**config.mk**
```make
export PLATFORM = asap7
export DESIGN_NAME = serial_lane_arbiter
export DESIGN_NICKNAME = d
export VERILOG_FILES = /design/src/rtl/serial_lane_arbiter.sv
export SDC_FILE = /design/constraint.sdc
export NUM_CORES = 1
export LEC_CHECK = 0
export ABC_AREA = 1
export BUFFER_PORTS_ARGS = -buffer_cell BUFx2_ASAP7_75t_R
export CAP_MARGIN = 5
export CORE_MARGIN = 1
export CORE_UTILIZATION = 43
export CORNER = BC
export DETAILED_ROUTE_END_ITERATION = 7
export PLACE_DENSITY = 0.76
export SYNTH_ARGS = -nofsm -noshare
export SYNTH_HDL_FRONTEND = slang
export SYNTH_SLANG_ARGS = --single-unit
```
**constraint.sdc**
```tcl
# times in ps, capacitances in fF
create_clock -name CLK -period 390 [get_ports CLK]
set_input_delay 78 -clock CLK [delete_from_list [all_inputs] [get_ports CLK]]
set_output_delay 78 -clock CLK [all_outputs]
set_load 0.5 [all_outputs]
```
**src/rtl/serial_lane_arbiter.sv**
```systemverilog
// serial_lane_arbiter: shares one 8-bit parallel-to-serial lane among NREQ byte
// sources. At each byte-slot boundary it picks a round-robin winner, or an idle
// filler byte when nobody requests. It then holds that byte on the serializer's
// parallel input for 8 bit-times.
//
// Ports:
//   CLK        rising-edge clock, one serial bit per cycle
//   RESET      asynchronous active-low reset
//   REQ        per-requester byte-pending flags (held until ACK)
//   DATA_IN    byte of requester i on bits [8i+7:8i]
//   IDLE_EN    send IDLE_BYTE in slots with no request
//   ACK        one-hot, one-cycle capture pulse
//   SER_DATA   byte for the serializer, stable for the whole slot
//   SER_VALID  high during every cycle of an active slot
//   SER_LOAD   high on the first cycle of each slot
//   SER_IDLE   high for the whole slot when it carries IDLE_BYTE
//   GRANT_ID   owner of the current slot (0 for idle slots)
//   BIT_CNT    bit position within the current slot
module serial_lane_arbiter #(
    parameter int unsigned NREQ      = 4,
    parameter int unsigned IDW       = 2,
    parameter logic [7:0]  IDLE_BYTE = 8'hBC
) (
    input  logic              CLK,
    input  logic              RESET,
    input  logic [NREQ-1:0]   REQ,
    input  logic [8*NREQ-1:0] DATA_IN,
    input  logic              IDLE_EN,
    output logic [NREQ-1:0]   ACK,
    output logic [7:0]        SER_DATA,
    output logic              SER_VALID,
    output logic              SER_LOAD,
    output logic              SER_IDLE,
    output logic [IDW-1:0]    GRANT_ID,
    output logic [2:0]        BIT_CNT
);

    localparam int unsigned CNTW = 3;

    typedef enum logic {
        ST_IDLE = 1'b0,
        ST_SLOT = 1'b1
    } state_t;

    state_t            state_q, state_d;
    logic [IDW-1:0]    ptr_q, ptr_d;
    logic [CNTW-1:0]   bit_cnt_q, bit_cnt_d;
    logic [7:0]        data_q, data_d;
    logic              valid_q, valid_d;
    logic              load_q, load_d;
    logic              idle_q, idle_d;
    logic [IDW-1:0]    gid_q, gid_d;
    logic [NREQ-1:0]   ack_q, ack_d;

    logic              found;
    logic [IDW-1:0]    winner;
    logic              decision;

    // Round-robin scan starting at ptr, wrapping at NREQ-1 -> 0.
    always_comb begin
        int unsigned idx;
        found  = 1'b0;
        winner = '0;
        idx    = 0;
        for (int unsigned k = 0; k < NREQ; k++) begin
            idx = 32'(ptr_q) + k;
            if (idx >= NREQ) begin
                idx = idx - NREQ;
            end
            if (!found && REQ[idx]) begin
                found  = 1'b1;
                winner = IDW'(idx);
            end
        end
    end

    // A slot boundary: either nothing is running or the last bit is going out.
    assign decision = (state_q == ST_IDLE) || (bit_cnt_q == CNTW'(7));

    // Next-state and registered-output logic.
    always_comb begin
        state_d   = state_q;
        ptr_d     = ptr_q;
        bit_cnt_d = bit_cnt_q;
        data_d    = data_q;
        valid_d   = valid_q;
        load_d    = 1'b0;
        idle_d    = idle_q;
        gid_d     = gid_q;
        ack_d     = '0;

        if (decision) begin
            bit_cnt_d = '0;
            if (found) begin
                state_d = ST_SLOT;
                data_d  = DATA_IN[32'(winner)*8 +: 8];
                valid_d = 1'b1;
                load_d  = 1'b1;
                idle_d  = 1'b0;
                gid_d   = winner;
                ack_d   = NREQ'(1) << winner;
                ptr_d   = (32'(winner) == NREQ - 1) ? '0 : winner + IDW'(1);
            end else if (IDLE_EN) begin
                state_d = ST_SLOT;
                data_d  = IDLE_BYTE;
                valid_d = 1'b1;
                load_d  = 1'b1;
                idle_d  = 1'b1;
                gid_d   = '0;
            end else begin
                // Lane goes quiet; SER_DATA keeps the last byte sent.
                state_d = ST_IDLE;
                valid_d = 1'b0;
                idle_d  = 1'b0;
                gid_d   = '0;
            end
        end else begin
            bit_cnt_d = bit_cnt_q + CNTW'(1);
        end
    end

    // State and output registers; reset abandons any slot in flight.
    always_ff @(posedge CLK or negedge RESET) begin
        if (!RESET) begin
            state_q   <= ST_IDLE;
            ptr_q     <= '0;
            bit_cnt_q <= '0;
            data_q    <= '0;
            valid_q   <= 1'b0;
            load_q    <= 1'b0;
            idle_q    <= 1'b0;
            gid_q     <= '0;
            ack_q     <= '0;
        end else begin
            state_q   <= state_d;
            ptr_q     <= ptr_d;
            bit_cnt_q <= bit_cnt_d;
            data_q    <= data_d;
            valid_q   <= valid_d;
            load_q    <= load_d;
            idle_q    <= idle_d;
            gid_q     <= gid_d;
            ack_q     <= ack_d;
        end
    end

    assign ACK       = ack_q;
    assign SER_DATA  = data_q;
    assign SER_VALID = valid_q;
    assign SER_LOAD  = load_q;
    assign SER_IDLE  = idle_q;
    assign GRANT_ID  = gid_q;
    assign BIT_CNT   = bit_cnt_q;

endmodule

```
==> results_dict.tcl, run 1 <==
set metrics [dict create \
    fp.dieArea_um2 97.3 \
    holdPathStages 1 \
    tritoncts_clock_tree "done" \
    avgViaCountPerCell 5.68 \
    period_needed_ps 326 \
    gp_congestion 0.538 \
    numClockSinks 22 \
    detail-route-antenna-nets 0 \
    worst_path_cell_chain "BUFx3 > NOR2x1 > NOR2x1 > NAND2x2 > OAI21x1 > NAND2x2 > OAI21x1 > BUFx3 > NOR2x1 > NOR2x1 > AOI21x1 > AOI21x1" \
    worst_clock_skew_ps 2.40 \
    worst_slew_pin_tran_ps 109 \
    drcViolationCount 0 \
    crit_arrival_ps 361 \
    timing_worst_setup_path_type "flop to flop" \
    grt_max_degree 23 \
    first_pass_grt_wire_length_um 885 \
    drt_first_iter_violations 33 \
    setup_violations 0 \
    drt-pass1-iter-count 2 \
    dominantRegCellSynth "DFFASRHQNx1_ASAP7_75t_R" \
    drv_cap 0 \
    dr_wl_cell_um 1.54 \
    timing.critical_path.fanout_max 13 \
    synthCells 217 \
    cts_resized 0 \
    ys_ff_latch 22 \
    synth.avg_cell_area_um2 0.122 \
    mostFrequentLayoutCell "BUFx2_ASAP7_75t_R" \
    insertedDiodeCount 0 \
    hold_path.class "flop to flop" \
    place.port_buffers 58 \
    grt-ovfl-total 0 \
    fraction_of_layout_cells_with_a_size_suffix_above_1_pct 33.9 \
    number_of_global_route_vias_before_repair 1967 \
    type_of_element_capturing_the_critical_path "flop" \
    floorplan.die.width_um 9.86 \
    r2r_slack_ps 64 \
    crit_path_max_incr_delay_ps 74 \
    postRouteWirelength_um 539 \
    cts.reportedPaths.clkPinSlew_ps 29 \
    r2r.worst_path.cells 12 \
    synth_async_sr_flop_share_pct 100 \
    layout.cells.most_common_list "BUFx2_ASAP7_75t_R, NOR2x1_ASAP7_75t_R, NAND2x1_ASAP7_75t_R, INVx1_ASAP7_75t_R, AOI21x1_ASAP7_75t_R" \
    synthesis.area_um2 26.6 \
    synth.distinct_cells 27 \
    cts-hold-fix-buffers 0 \
    fmax_mhz 3070 \
    dpl.hpwl_um 439 \
    status "finished clean" \
    number_of_vias_after_detailed_routing 1994 \
    critical_path.reg2reg.startpoint "ptr_q[0]" \
    clk_root_buffer_cell "BUFx2_ASAP7_75t_R" \
    io_pins 59 \
    reg2reg_to "SER_DATA[7]" \
    starting_utilization_of_the_core_area_pct 44.9 \
    yosys_synthesis_warning_count 1 \
    design.core.area_um2 59.2 \
    synth_seq_area_share_pct 31.4 \
    critPathSlowestCell "DFFASRHQNx1_ASAP7_75t_R" \
    cts_made_buffers 3 \
    final-max-slew-violation-count 0 \
    hold_violations_final 0 \
    clockBufferDepth 2 \
    slew_headroom_pct 65.9 \
    h-tree-depth 1 \
    fp-row-count 28 \
    worst_ep_required_time_ps 424 \
    nets 335 \
    fin_setup_tns_ps 0 \
    grt.total_usage_pct 6.95 \
    floorplan.die.height_um 9.86 \
    crit_top_cell "NOR2x1_ASAP7_75t_R" \
    final.period_utilization_pct 83.6 \
    worstHoldStart "SER_VALID" \
    rsz_0062_raised_after_global_routing "false" \
    post-cts-setup-buffer-count 0 \
    worst_setup_path_start_kind "flop" \
    min_delay_worst_endpoint "BIT_CNT[0]" \
    clk-insertion-delay-late_ps 36 \
    fillCellCount 338 \
    area_delta_synth_final_pct 23.7 \
]
## layer usage
metal	vias to the layer above	routed length, um	GRT usage [%]
M1	807	-	-
M2	1037	204	15.6
M3	118	245	13.0
M4	32	52	1.87
M5	0	37	3.64
M6	0	0	0
M7	-	0	0
## logic make-up after synthesis
group / count (synthesis) / synth area share [%]
AND/OR/NAND/NOR: 92 / 32.7
other: 1 / 0.165
XOR/XNOR: 3 / 1.87
flip-flops: 22 / 31.4
buffers and inverters: 39 / 9.49
AO/OA/AOI/OAI: 60 / 24.4
## critical path, delay by kind of cell, from the launching register on
kind	cells	cell delay, ps
buf+inv	2	68
flops	1	74
simple gates	6	89
compound gates	4	85
## metrics by stage
step	setup slack (ps)	utilization, %	hold slack [ps]	std cells	cell area [um2]
after floorplan	149	-	43.0	238	27.5
after global placement	68.9	55.0	44.1	347	32.6
after detailed placement	65.7	55.0	44.3	347	32.6
after CTS	64.2	55.5	44.4	351	32.9
after global routing	51.6	55.5	45.5	351	32.9
final	63.8	55.5	43.8	351	32.9
## flip-flops by register name, indices dropped and copies added (netlist names)
name	flops
ptr_q	2
SER_IDLE	1
BIT_CNT	3
SER_VALID	1
SER_DATA	8
SER_LOAD	1
ACK	4
GRANT_ID	2
## how the worst max path moves through the flow
stage                     startpoint           to  slack [ps]  cells after the start
after floorplan               REQ[2]  SER_DATA[5]         149                     12
after global placement        REQ[2]  SER_DATA[7]          69                     13
after detailed placement      REQ[2]  SER_DATA[7]          66                     13
after CTS                   ptr_q[0]  SER_DATA[7]          64                     12
after global routing        ptr_q[0]  SER_DATA[7]          52                     12
final                       ptr_q[0]  SER_DATA[7]          64                     12
## synthesized netlist by cell type, types with 2 or more instances
cell / number / area share [%]
BUFx3_ASAP7_75t_R: 2 / 0.66
DFFASRHQNx1_ASAP7_75t_R: 22 / 31
OAI21x1_ASAP7_75t_R: 15 / 6.6
NOR2x2_ASAP7_75t_R: 4 / 2.2
INVx1_ASAP7_75t_R: 28 / 4.6
AND2x2_ASAP7_75t_R: 12 / 3.9
BUFx6f_ASAP7_75t_R: 3 / 1.6
NAND2x1_ASAP7_75t_R: 29 / 9.5
AO21x1_ASAP7_75t_R: 17 / 5.6
INVx3_ASAP7_75t_R: 2 / 0.55
AND3x1_ASAP7_75t_R: 2 / 0.66
NAND2x2_ASAP7_75t_R: 6 / 3.3
NOR2x1_ASAP7_75t_R: 34 / 11
OA21x2_ASAP7_75t_R: 3 / 1.2
OR2x2_ASAP7_75t_R: 4 / 1.3
AOI21x1_ASAP7_75t_R: 23 / 10
## cell type report
type	instances	area, um2	share of cell area [%]
Timing Repair Buffer	60	4.40	13.4
Tap cell	56	1.63	4.97
Multi-Input combinational cell	155	15.7	47.7
Clock inverter	1	0.0729	0.222
Tie cell	22	0.962	2.93
Sequential cell	22	8.34	25.4
Inverter	32	1.57	4.79
Clock buffer	3	0.219	0.665
Power of run 1 is not shown: default switching activity piles up to over one toggle a cycle in this logic, so the estimate is an artifact.
==> run 2, diff against run 1 <==
--- a/config.mk
+++ b/config.mk
@@ -12,7 +12,7 @@
 export CORE_UTILIZATION = 43
 export CORNER = BC
 export DETAILED_ROUTE_END_ITERATION = 7
-export PLACE_DENSITY = 0.76
+export PLACE_DENSITY = 0.78
 export SYNTH_ARGS = -nofsm -noshare
 export SYNTH_HDL_FRONTEND = slang
 export SYNTH_SLANG_ARGS = --single-unit
==> constraint.sdc (replaced) <==
# times in ps, capacitances in fF
create_clock -name CLK -period 300 [get_ports CLK]
set_input_delay 60 -clock CLK [delete_from_list [all_inputs] [get_ports CLK]]
set_output_delay 60 -clock CLK [all_outputs]
set_load 0.5 [all_outputs]
==> run 2 against run 1 <==
Clock skew increased by 0.23 ps. First-iteration DRC count decreased by 9.1%. Cell count increased by 0.57%. Cell area is 1.0% higher. Global-route usage shrank 0.49 points. Sequential share of layout area decreased by 0.26 points. Via count increased by 0.30%. Critical path depth up 1. Fmax rose by 23%. Register-to-register slack lost 29 ps. Setup slack worse by 29 ps.
==> results_dict.tcl, run 2 (same netlist as run 1, synthesis figures left out) <==
set metrics [dict create \
    status "finished clean" \
    design.core.area_um2 59.2 \
    grt.total_usage_pct 6.46 \
    fp.dieArea_um2 97.3 \
    floorplan.die.height_um 9.86 \
    grt_max_degree 23 \
    r2r_slack_ps 35 \
    final_cell_count_no_fill 353 \
    timing.hold.ws_ps 29.1 \
    layout.cells.most_common_list "BUFx2_ASAP7_75t_R, NOR2x1_ASAP7_75t_R, NAND2x1_ASAP7_75t_R, INVx1_ASAP7_75t_R, AOI21x1_ASAP7_75t_R" \
    numClockSinks 22 \
    largest_reg_flops 8 \
    cts_resized 0 \
    critical_path.reg2reg.startpoint "ptr_q[0]" \
    worst_ep_required_time_ps 323 \
    crit_arrival_ps 288 \
    gp_congestion 0.501 \
    floorplan.die.width_um 9.86 \
    cts-hold-fix-buffers 0 \
    crit_start "ptr_q[0]" \
    hold_violations_final 0 \
    crit_top_cell "NOR2x1_ASAP7_75t_R" \
    dp_cells 349 \
    m3RoutedLength_um 230 \
    post-cts-setup-buffer-count 0 \
    detail_route.wirelength.m2_um 185 \
    postRouteWirelength_um 498 \
    rsz_0062_raised_after_global_routing "false" \
    clk_root_buffer_cell "BUFx2_ASAP7_75t_R" \
    detail-route-antenna-nets 0 \
    fillCellCount 339 \
    drv_cap 0 \
    clockBufferDepth 2 \
    worst_path_cell_chain "BUFx3 > INVx3 > NOR2x1 > NOR2x1 > NAND2x1 > NAND2x1 > NOR2x2 > OAI21x1 > BUFx6f > NOR2x1 > NOR2x1 > AOI21x1 > AOI21x1" \
    critPathSlowestCell "DFFASRHQNx1_ASAP7_75t_R" \
    grt-busiest-layer "M2" \
    h-tree-depth 1 \
    number_of_global_route_vias_before_repair 1987 \
    fraction_of_layout_cells_with_a_size_suffix_above_1_pct 34.3 \
    grt-ovfl-total 0 \
    fp-row-count 28 \
    first_pass_grt_wire_length_um 835 \
    tritoncts_clock_tree "done" \
    global_route.usage.m2_pct 14.0 \
    m4RoutedLength_um 59 \
    area_delta_synth_final_pct 25.0 \
    final-max-slew-violation-count 0 \
    worst_setup_path_start_kind "flop" \
    dpl_cell_area_um2 32.8 \
    worst_clock_skew_ps 2.62 \
    dr_wl_cell_um 1.41 \
    number_of_vias_after_detailed_routing 2000 \
    worst_slew_pin_tran_ps 74.2 \
    mostFrequentLayoutCell "BUFx2_ASAP7_75t_R" \
    timing_worst_setup_path_type "flop to flop" \
    nets 337 \
    fmax_mhz 3770 \
    period_needed_ps 265 \
    hold_path.class "input pin to asynchronous set/reset pin" \
    type_of_element_capturing_the_critical_path "flop" \
    reg2reg_to "SER_DATA[4]" \
    clk-insertion-delay-late_ps 35 \
    grt.m4_usage_pct 2.83 \
    crit_path_max_incr_delay_ps 42 \
    place.port_buffers 58 \
    r2r.worst_path.cells 13 \
    drt_first_iter_violations 30 \
    fin_setup_tns_ps 0 \
    slew_headroom_pct 76.8 \
    io_pins 59 \
    use_m3_pct 12.6 \
    timing.critical_path.fanout_max 20 \
    stdcell_area_um2 33.2 \
    insertedDiodeCount 0 \
    drcViolationCount 0 \
    cts.reportedPaths.clkPinSlew_ps 28 \
    drt-pass1-iter-count 2 \
    cts_made_buffers 3 \
    setup_violations 0 \
    starting_utilization_of_the_core_area_pct 44.9 \
    dpl.hpwl_um 415 \
    final.period_utilization_pct 88.3 \
    avgViaCountPerCell 5.67 \
]
## run 2: cell types whose count changed in the layout (fill, tap and decap cells not counted)
cell                change
BUFx3_ASAP7_75t_R       +1
BUFx6f_ASAP7_75t_R      +1
BUFx8_ASAP7_75t_R       +1
INVx3_ASAP7_75t_R       -1
## run 2: through the flow
stage / utilization [%] / worst slack, ps
floorplan: - / 60.5
global placement: 55.4 / 43.7
detailed placement: 55.4 / 42.2
CTS: 56.1 / 40.0
global route: 56.1 / 25.8
finish: 56.1 / 35.0
## run 2: how the worst max path moves through the flow
stage                        to  cells after the start
global placement       ptr_q[1]                     11
CTS                 SER_DATA[7]                     13
floorplan           SER_DATA[2]                     11
global route        SER_DATA[4]                     13
finish              SER_DATA[4]                     13
detailed placement     ptr_q[1]                     11
## run 2: routing by layer
layer | vias up | share of wire (%)
M1 | 810 | -
M4 | 29 | 12
M3 | 116 | 46
M7 | - | 0
M6 | 0 | 0
M2 | 1045 | 37
M5 | 0 | 4.4
## run 2: cell type report
type	instances	area [um2]	area share [%]
Inverter	32	1.57	4.74
Multi-Input combinational cell	155	15.7	47.2
Clock buffer	4	0.394	1.19
Timing Repair Buffer	62	4.64	14.0
Tie cell	22	0.962	2.90
Sequential cell	22	8.34	25.1
Tap cell	56	1.63	4.92
## run 2: worst max-delay path, delay by kind of cell, from the launching register on
kind / cells / cell delay [ps]
AOI/OAI and AO/OA: 3 / 31
buffers and inverters: 3 / 67
DFF: 1 / 42
and+or+nand+nor: 7 / 100
Power of run 2 is left out for the same reason.
==> run 3, diff against run 2 <==
--- a/config.mk
+++ b/config.mk
@@ -5,14 +5,13 @@
 export SDC_FILE = /design/constraint.sdc
 export NUM_CORES = 1
 export LEC_CHECK = 0
-export ABC_AREA = 1
 export BUFFER_PORTS_ARGS = -buffer_cell BUFx2_ASAP7_75t_R
 export CAP_MARGIN = 5
 export CORE_MARGIN = 1
 export CORE_UTILIZATION = 43
 export CORNER = BC
 export DETAILED_ROUTE_END_ITERATION = 7
-export PLACE_DENSITY = 0.78
+export PLACE_DENSITY = 0.82
 export SYNTH_ARGS = -nofsm -noshare
 export SYNTH_HDL_FRONTEND = slang
 export SYNTH_SLANG_ARGS = --single-unit
==> run 3 against run 2 <==
Area after synthesis fell by 28%. Global-route usage grew 0.42 points. Synthesized cell count decreased by 37%. Fmax increased by 15%. Register-to-register slack improved by 35 ps. Cell count down 26%. Critical path depth is 8 lower. First-iteration DRC count increased by 6.7%. Worst hold slack improved by 0.33 ps. Clock skew rose by 0.44 ps. Routed wire length decreased by 16%.
==> results_dict.tcl, run 3 <==
set metrics [dict create \
    status "finished clean" \
    critPathSlowestCell "DFFASRHQNx1_ASAP7_75t_R" \
    timing.critical_path.fanout_max 19 \
    worst_path_cell_chain "NAND2x1 > OA211x2 > OAI21x1 > AO21x1 > OA222x2" \
    hold_path.class "input pin to asynchronous set/reset pin" \
    cell_type_group_with_the_largest_total_delay_on_the_critical_path "compound AO/OA/AOI/OAI gates" \
    drt_first_iter_violations 32 \
    worst-path-buf-inv 0 \
    first_pass_grt_wire_length_um 672 \
    cts_resized 0 \
    cts-hold-fix-buffers 0 \
    post-cts-setup-buffer-count 0 \
    reg2reg_to "SER_DATA[5]" \
    netSwitchingFraction_pct 37.6 \
    postRouteWirelength_um 417 \
    design.core.area_um2 43.0 \
    worst_ep_required_time_ps 322 \
    cts_made_buffers 3 \
    slew_headroom_pct 69.6 \
    io_pins 59 \
    synth.distinct_cells 25 \
    largest_reg_flops 8 \
    cellLeakagePower_nw 11.6 \
    synthCells 137 \
    internal_power_mw 0.407 \
    fillCellCount 245 \
    clockBufferDepth 2 \
    synthMostInstantiatedCell "INVx1_ASAP7_75t_R" \
    critical_path.reg2reg.startpoint "ptr_q[0]" \
    fp.dieArea_um2 75.4 \
    gp_congestion 0.531 \
    place.port_buffers 58 \
    timing.hold.ws_ps 29.4 \
    layout.cells.most_common_list "BUFx2_ASAP7_75t_R, INVx1_ASAP7_75t_R, DFFASRHQNx1_ASAP7_75t_R, TIEHIx1_ASAP7_75t_R, OA211x2_ASAP7_75t_R" \
    synth_top_area_share_pct 43.4 \
    type_of_element_capturing_the_critical_path "flop" \
    dominantRegCellSynth "DFFASRHQNx1_ASAP7_75t_R" \
    synth_largest_area_cell "DFFASRHQNx1_ASAP7_75t_R" \
    compound_gate_fraction_of_synth_area_pct 33.8 \
    worst_clock_skew_ps 3.06 \
    grt-ovfl-total 0 \
    power_frac_seq_pct 32.3 \
    number_of_vias_after_detailed_routing 1603 \
    crit_arrival_ps 253 \
    detail_route.wirelength.m2_um 142 \
    area_delta_synth_final_pct 33.4 \
    synth.avg_cell_area_um2 0.140 \
    synth.area.top_cells "DFFASRHQNx1_ASAP7_75t_R, OA211x2_ASAP7_75t_R, AO21x1_ASAP7_75t_R" \
    clock_power_share_pct 9.5 \
    synth_adder_area_share_pct 0 \
    floorplan.die.width_um 8.69 \
    synth_comb_area_leader "compound AO/OA/AOI/OAI gates" \
    floorplan.die.height_um 8.69 \
    multi_input_comb_area_um2 9.07 \
    drv_cap 0 \
    grt_max_degree 23 \
    yosys_synthesis_warning_count 1 \
    synth_async_sr_flop_share_pct 100 \
    nets 254 \
    r2r_slack_ps 70 \
    mostFrequentLayoutCell "BUFx2_ASAP7_75t_R" \
    dr_wl_cell_um 1.59 \
    grt.total_usage_pct 6.88 \
    tritoncts_clock_tree "done" \
    ys_ff_latch 22 \
    cts.reportedPaths.clkPinSlew_ps 27 \
    synthSimpleGateAreaFrac_pct 11.8 \
    xor_xnor_cell_area_share_of_the_yosys_netlist_pct 1.67 \
    insertedDiodeCount 0 \
    synthesis.area_um2 19.2 \
    drt-pass1-iter-count 3 \
    drcViolationCount 0 \
    vdd.ir_drop.worst_mv 4.39 \
    r2r.worst_path.cells 5 \
    m3RoutedLength_um 185 \
    number_of_global_route_vias_before_repair 1561 \
    timing_worst_setup_path_type "flop to flop" \
    numClockSinks 22 \
    period_needed_ps 230 \
    avgViaCountPerCell 6.12 \
    power-per-cell-area_mw_per_mm2 25400 \
    synth_seq_area_share_pct 43.4 \
    worst_setup_path_start_kind "flop" \
    fraction_of_layout_cells_with_a_size_suffix_above_1_pct 47.7 \
    m4RoutedLength_um 50 \
    worst_slew_pin_tran_ps 97.4 \
    fmax_mhz 4340 \
    fin_setup_tns_ps 0 \
    p_comb_share_pct 58.2 \
    fp-row-count 24 \
    starting_utilization_of_the_core_area_pct 44.6 \
    clk_root_buffer_cell "BUFx2_ASAP7_75t_R" \
    setup_violations 0 \
    crit_path_max_incr_delay_ps 58 \
    synth.top_cells.by_count "INVx1_ASAP7_75t_R, DFFASRHQNx1_ASAP7_75t_R, OA211x2_ASAP7_75t_R, AO21x1_ASAP7_75t_R, AND2x2_ASAP7_75t_R" \
    clk-insertion-delay-late_ps 35 \
    detail-route-antenna-nets 0 \
    rsz_0062_raised_after_global_routing "false" \
    dpl.hpwl_um 348 \
    area_taken_by_flip_flops_and_latches_um2 8.34 \
    p_switching_mw 0.245 \
    hold_violations_final 0 \
    h-tree-depth 1 \
    final.period_utilization_pct 76.7 \
    final-max-slew-violation-count 0 \
]
==> run 3: routing by layer <==
layer	track usage, %	vias up	part of all wire (%)
M7	0	-	0
M6	0	0	0
M2	14.4	831	34
M4	2.59	36	12
M5	4.92	0	9.1
M3	12.3	121	44
M1	-	615	-
==> run 3: how the worst max path moves through the flow <==
| stage | startpoint | end | cells past startpoint |
|---|---|---|---|
| floorplan | REQ[1] | SER_DATA[5] | 6 |
| global placement | REQ[0] | SER_DATA[0] | 6 |
| CTS | ptr_q[0] | SER_DATA[6] | 5 |
| global route | ptr_q[0] | SER_DATA[6] | 5 |
| detailed placement | REQ[0] | SER_DATA[6] | 6 |
| finish | ptr_q[0] | SER_DATA[5] | 5 |
==> run 3: cell families after synthesis <==
family	after synthesis
compound gates	53
xor+xnor	2
buf+inv	34
flops	22
other cells	1
simple gates	25
==> run 3: final cells by class <==
class | instances | area share [%]
tap | 48 | 5.46
timing repair buffer | 58 | 16.5
tie | 22 | 3.75
clock buffer | 4 | 1.54
inverter | 28 | 4.84
sequential | 22 | 32.5
multi-input combinational | 80 | 35.4
==> run 3: power groups by stage <==
stage | Clock, mW | Combinational [mW] | Sequential, mW
finish | 0.0621 | 0.379 | 0.211
global route | 0.0659 | 0.398 | 0.214
CTS | 0.0629 | 0.381 | 0.211
detailed placement | 0 | 0.381 | 0.215
global placement | 0 | 0.375 | 0.214
floorplan | 0 | 0.305 | 0.211
==> run 3: per-stage QoR <==
| stage | instance area, um2 | total power [mW] | setup WS [ps] | util (%) | cells |
|---|---|---|---|---|---|
| global placement | 25.2 | 0.589 | 59.9 | 58.6 | 258 |
| detailed placement | 25.2 | 0.596 | 57.2 | 58.6 | 258 |
| floorplan | 20.1 | 0.516 | 96.5 | - | 158 |
| finish | 25.6 | 0.652 | 69.8 | 59.6 | 262 |
| global route | 25.6 | 0.678 | 59.8 | 59.6 | 262 |
| CTS | 25.6 | 0.656 | 70.7 | 59.6 | 262 |
Power figures use the tool's default switching activity.
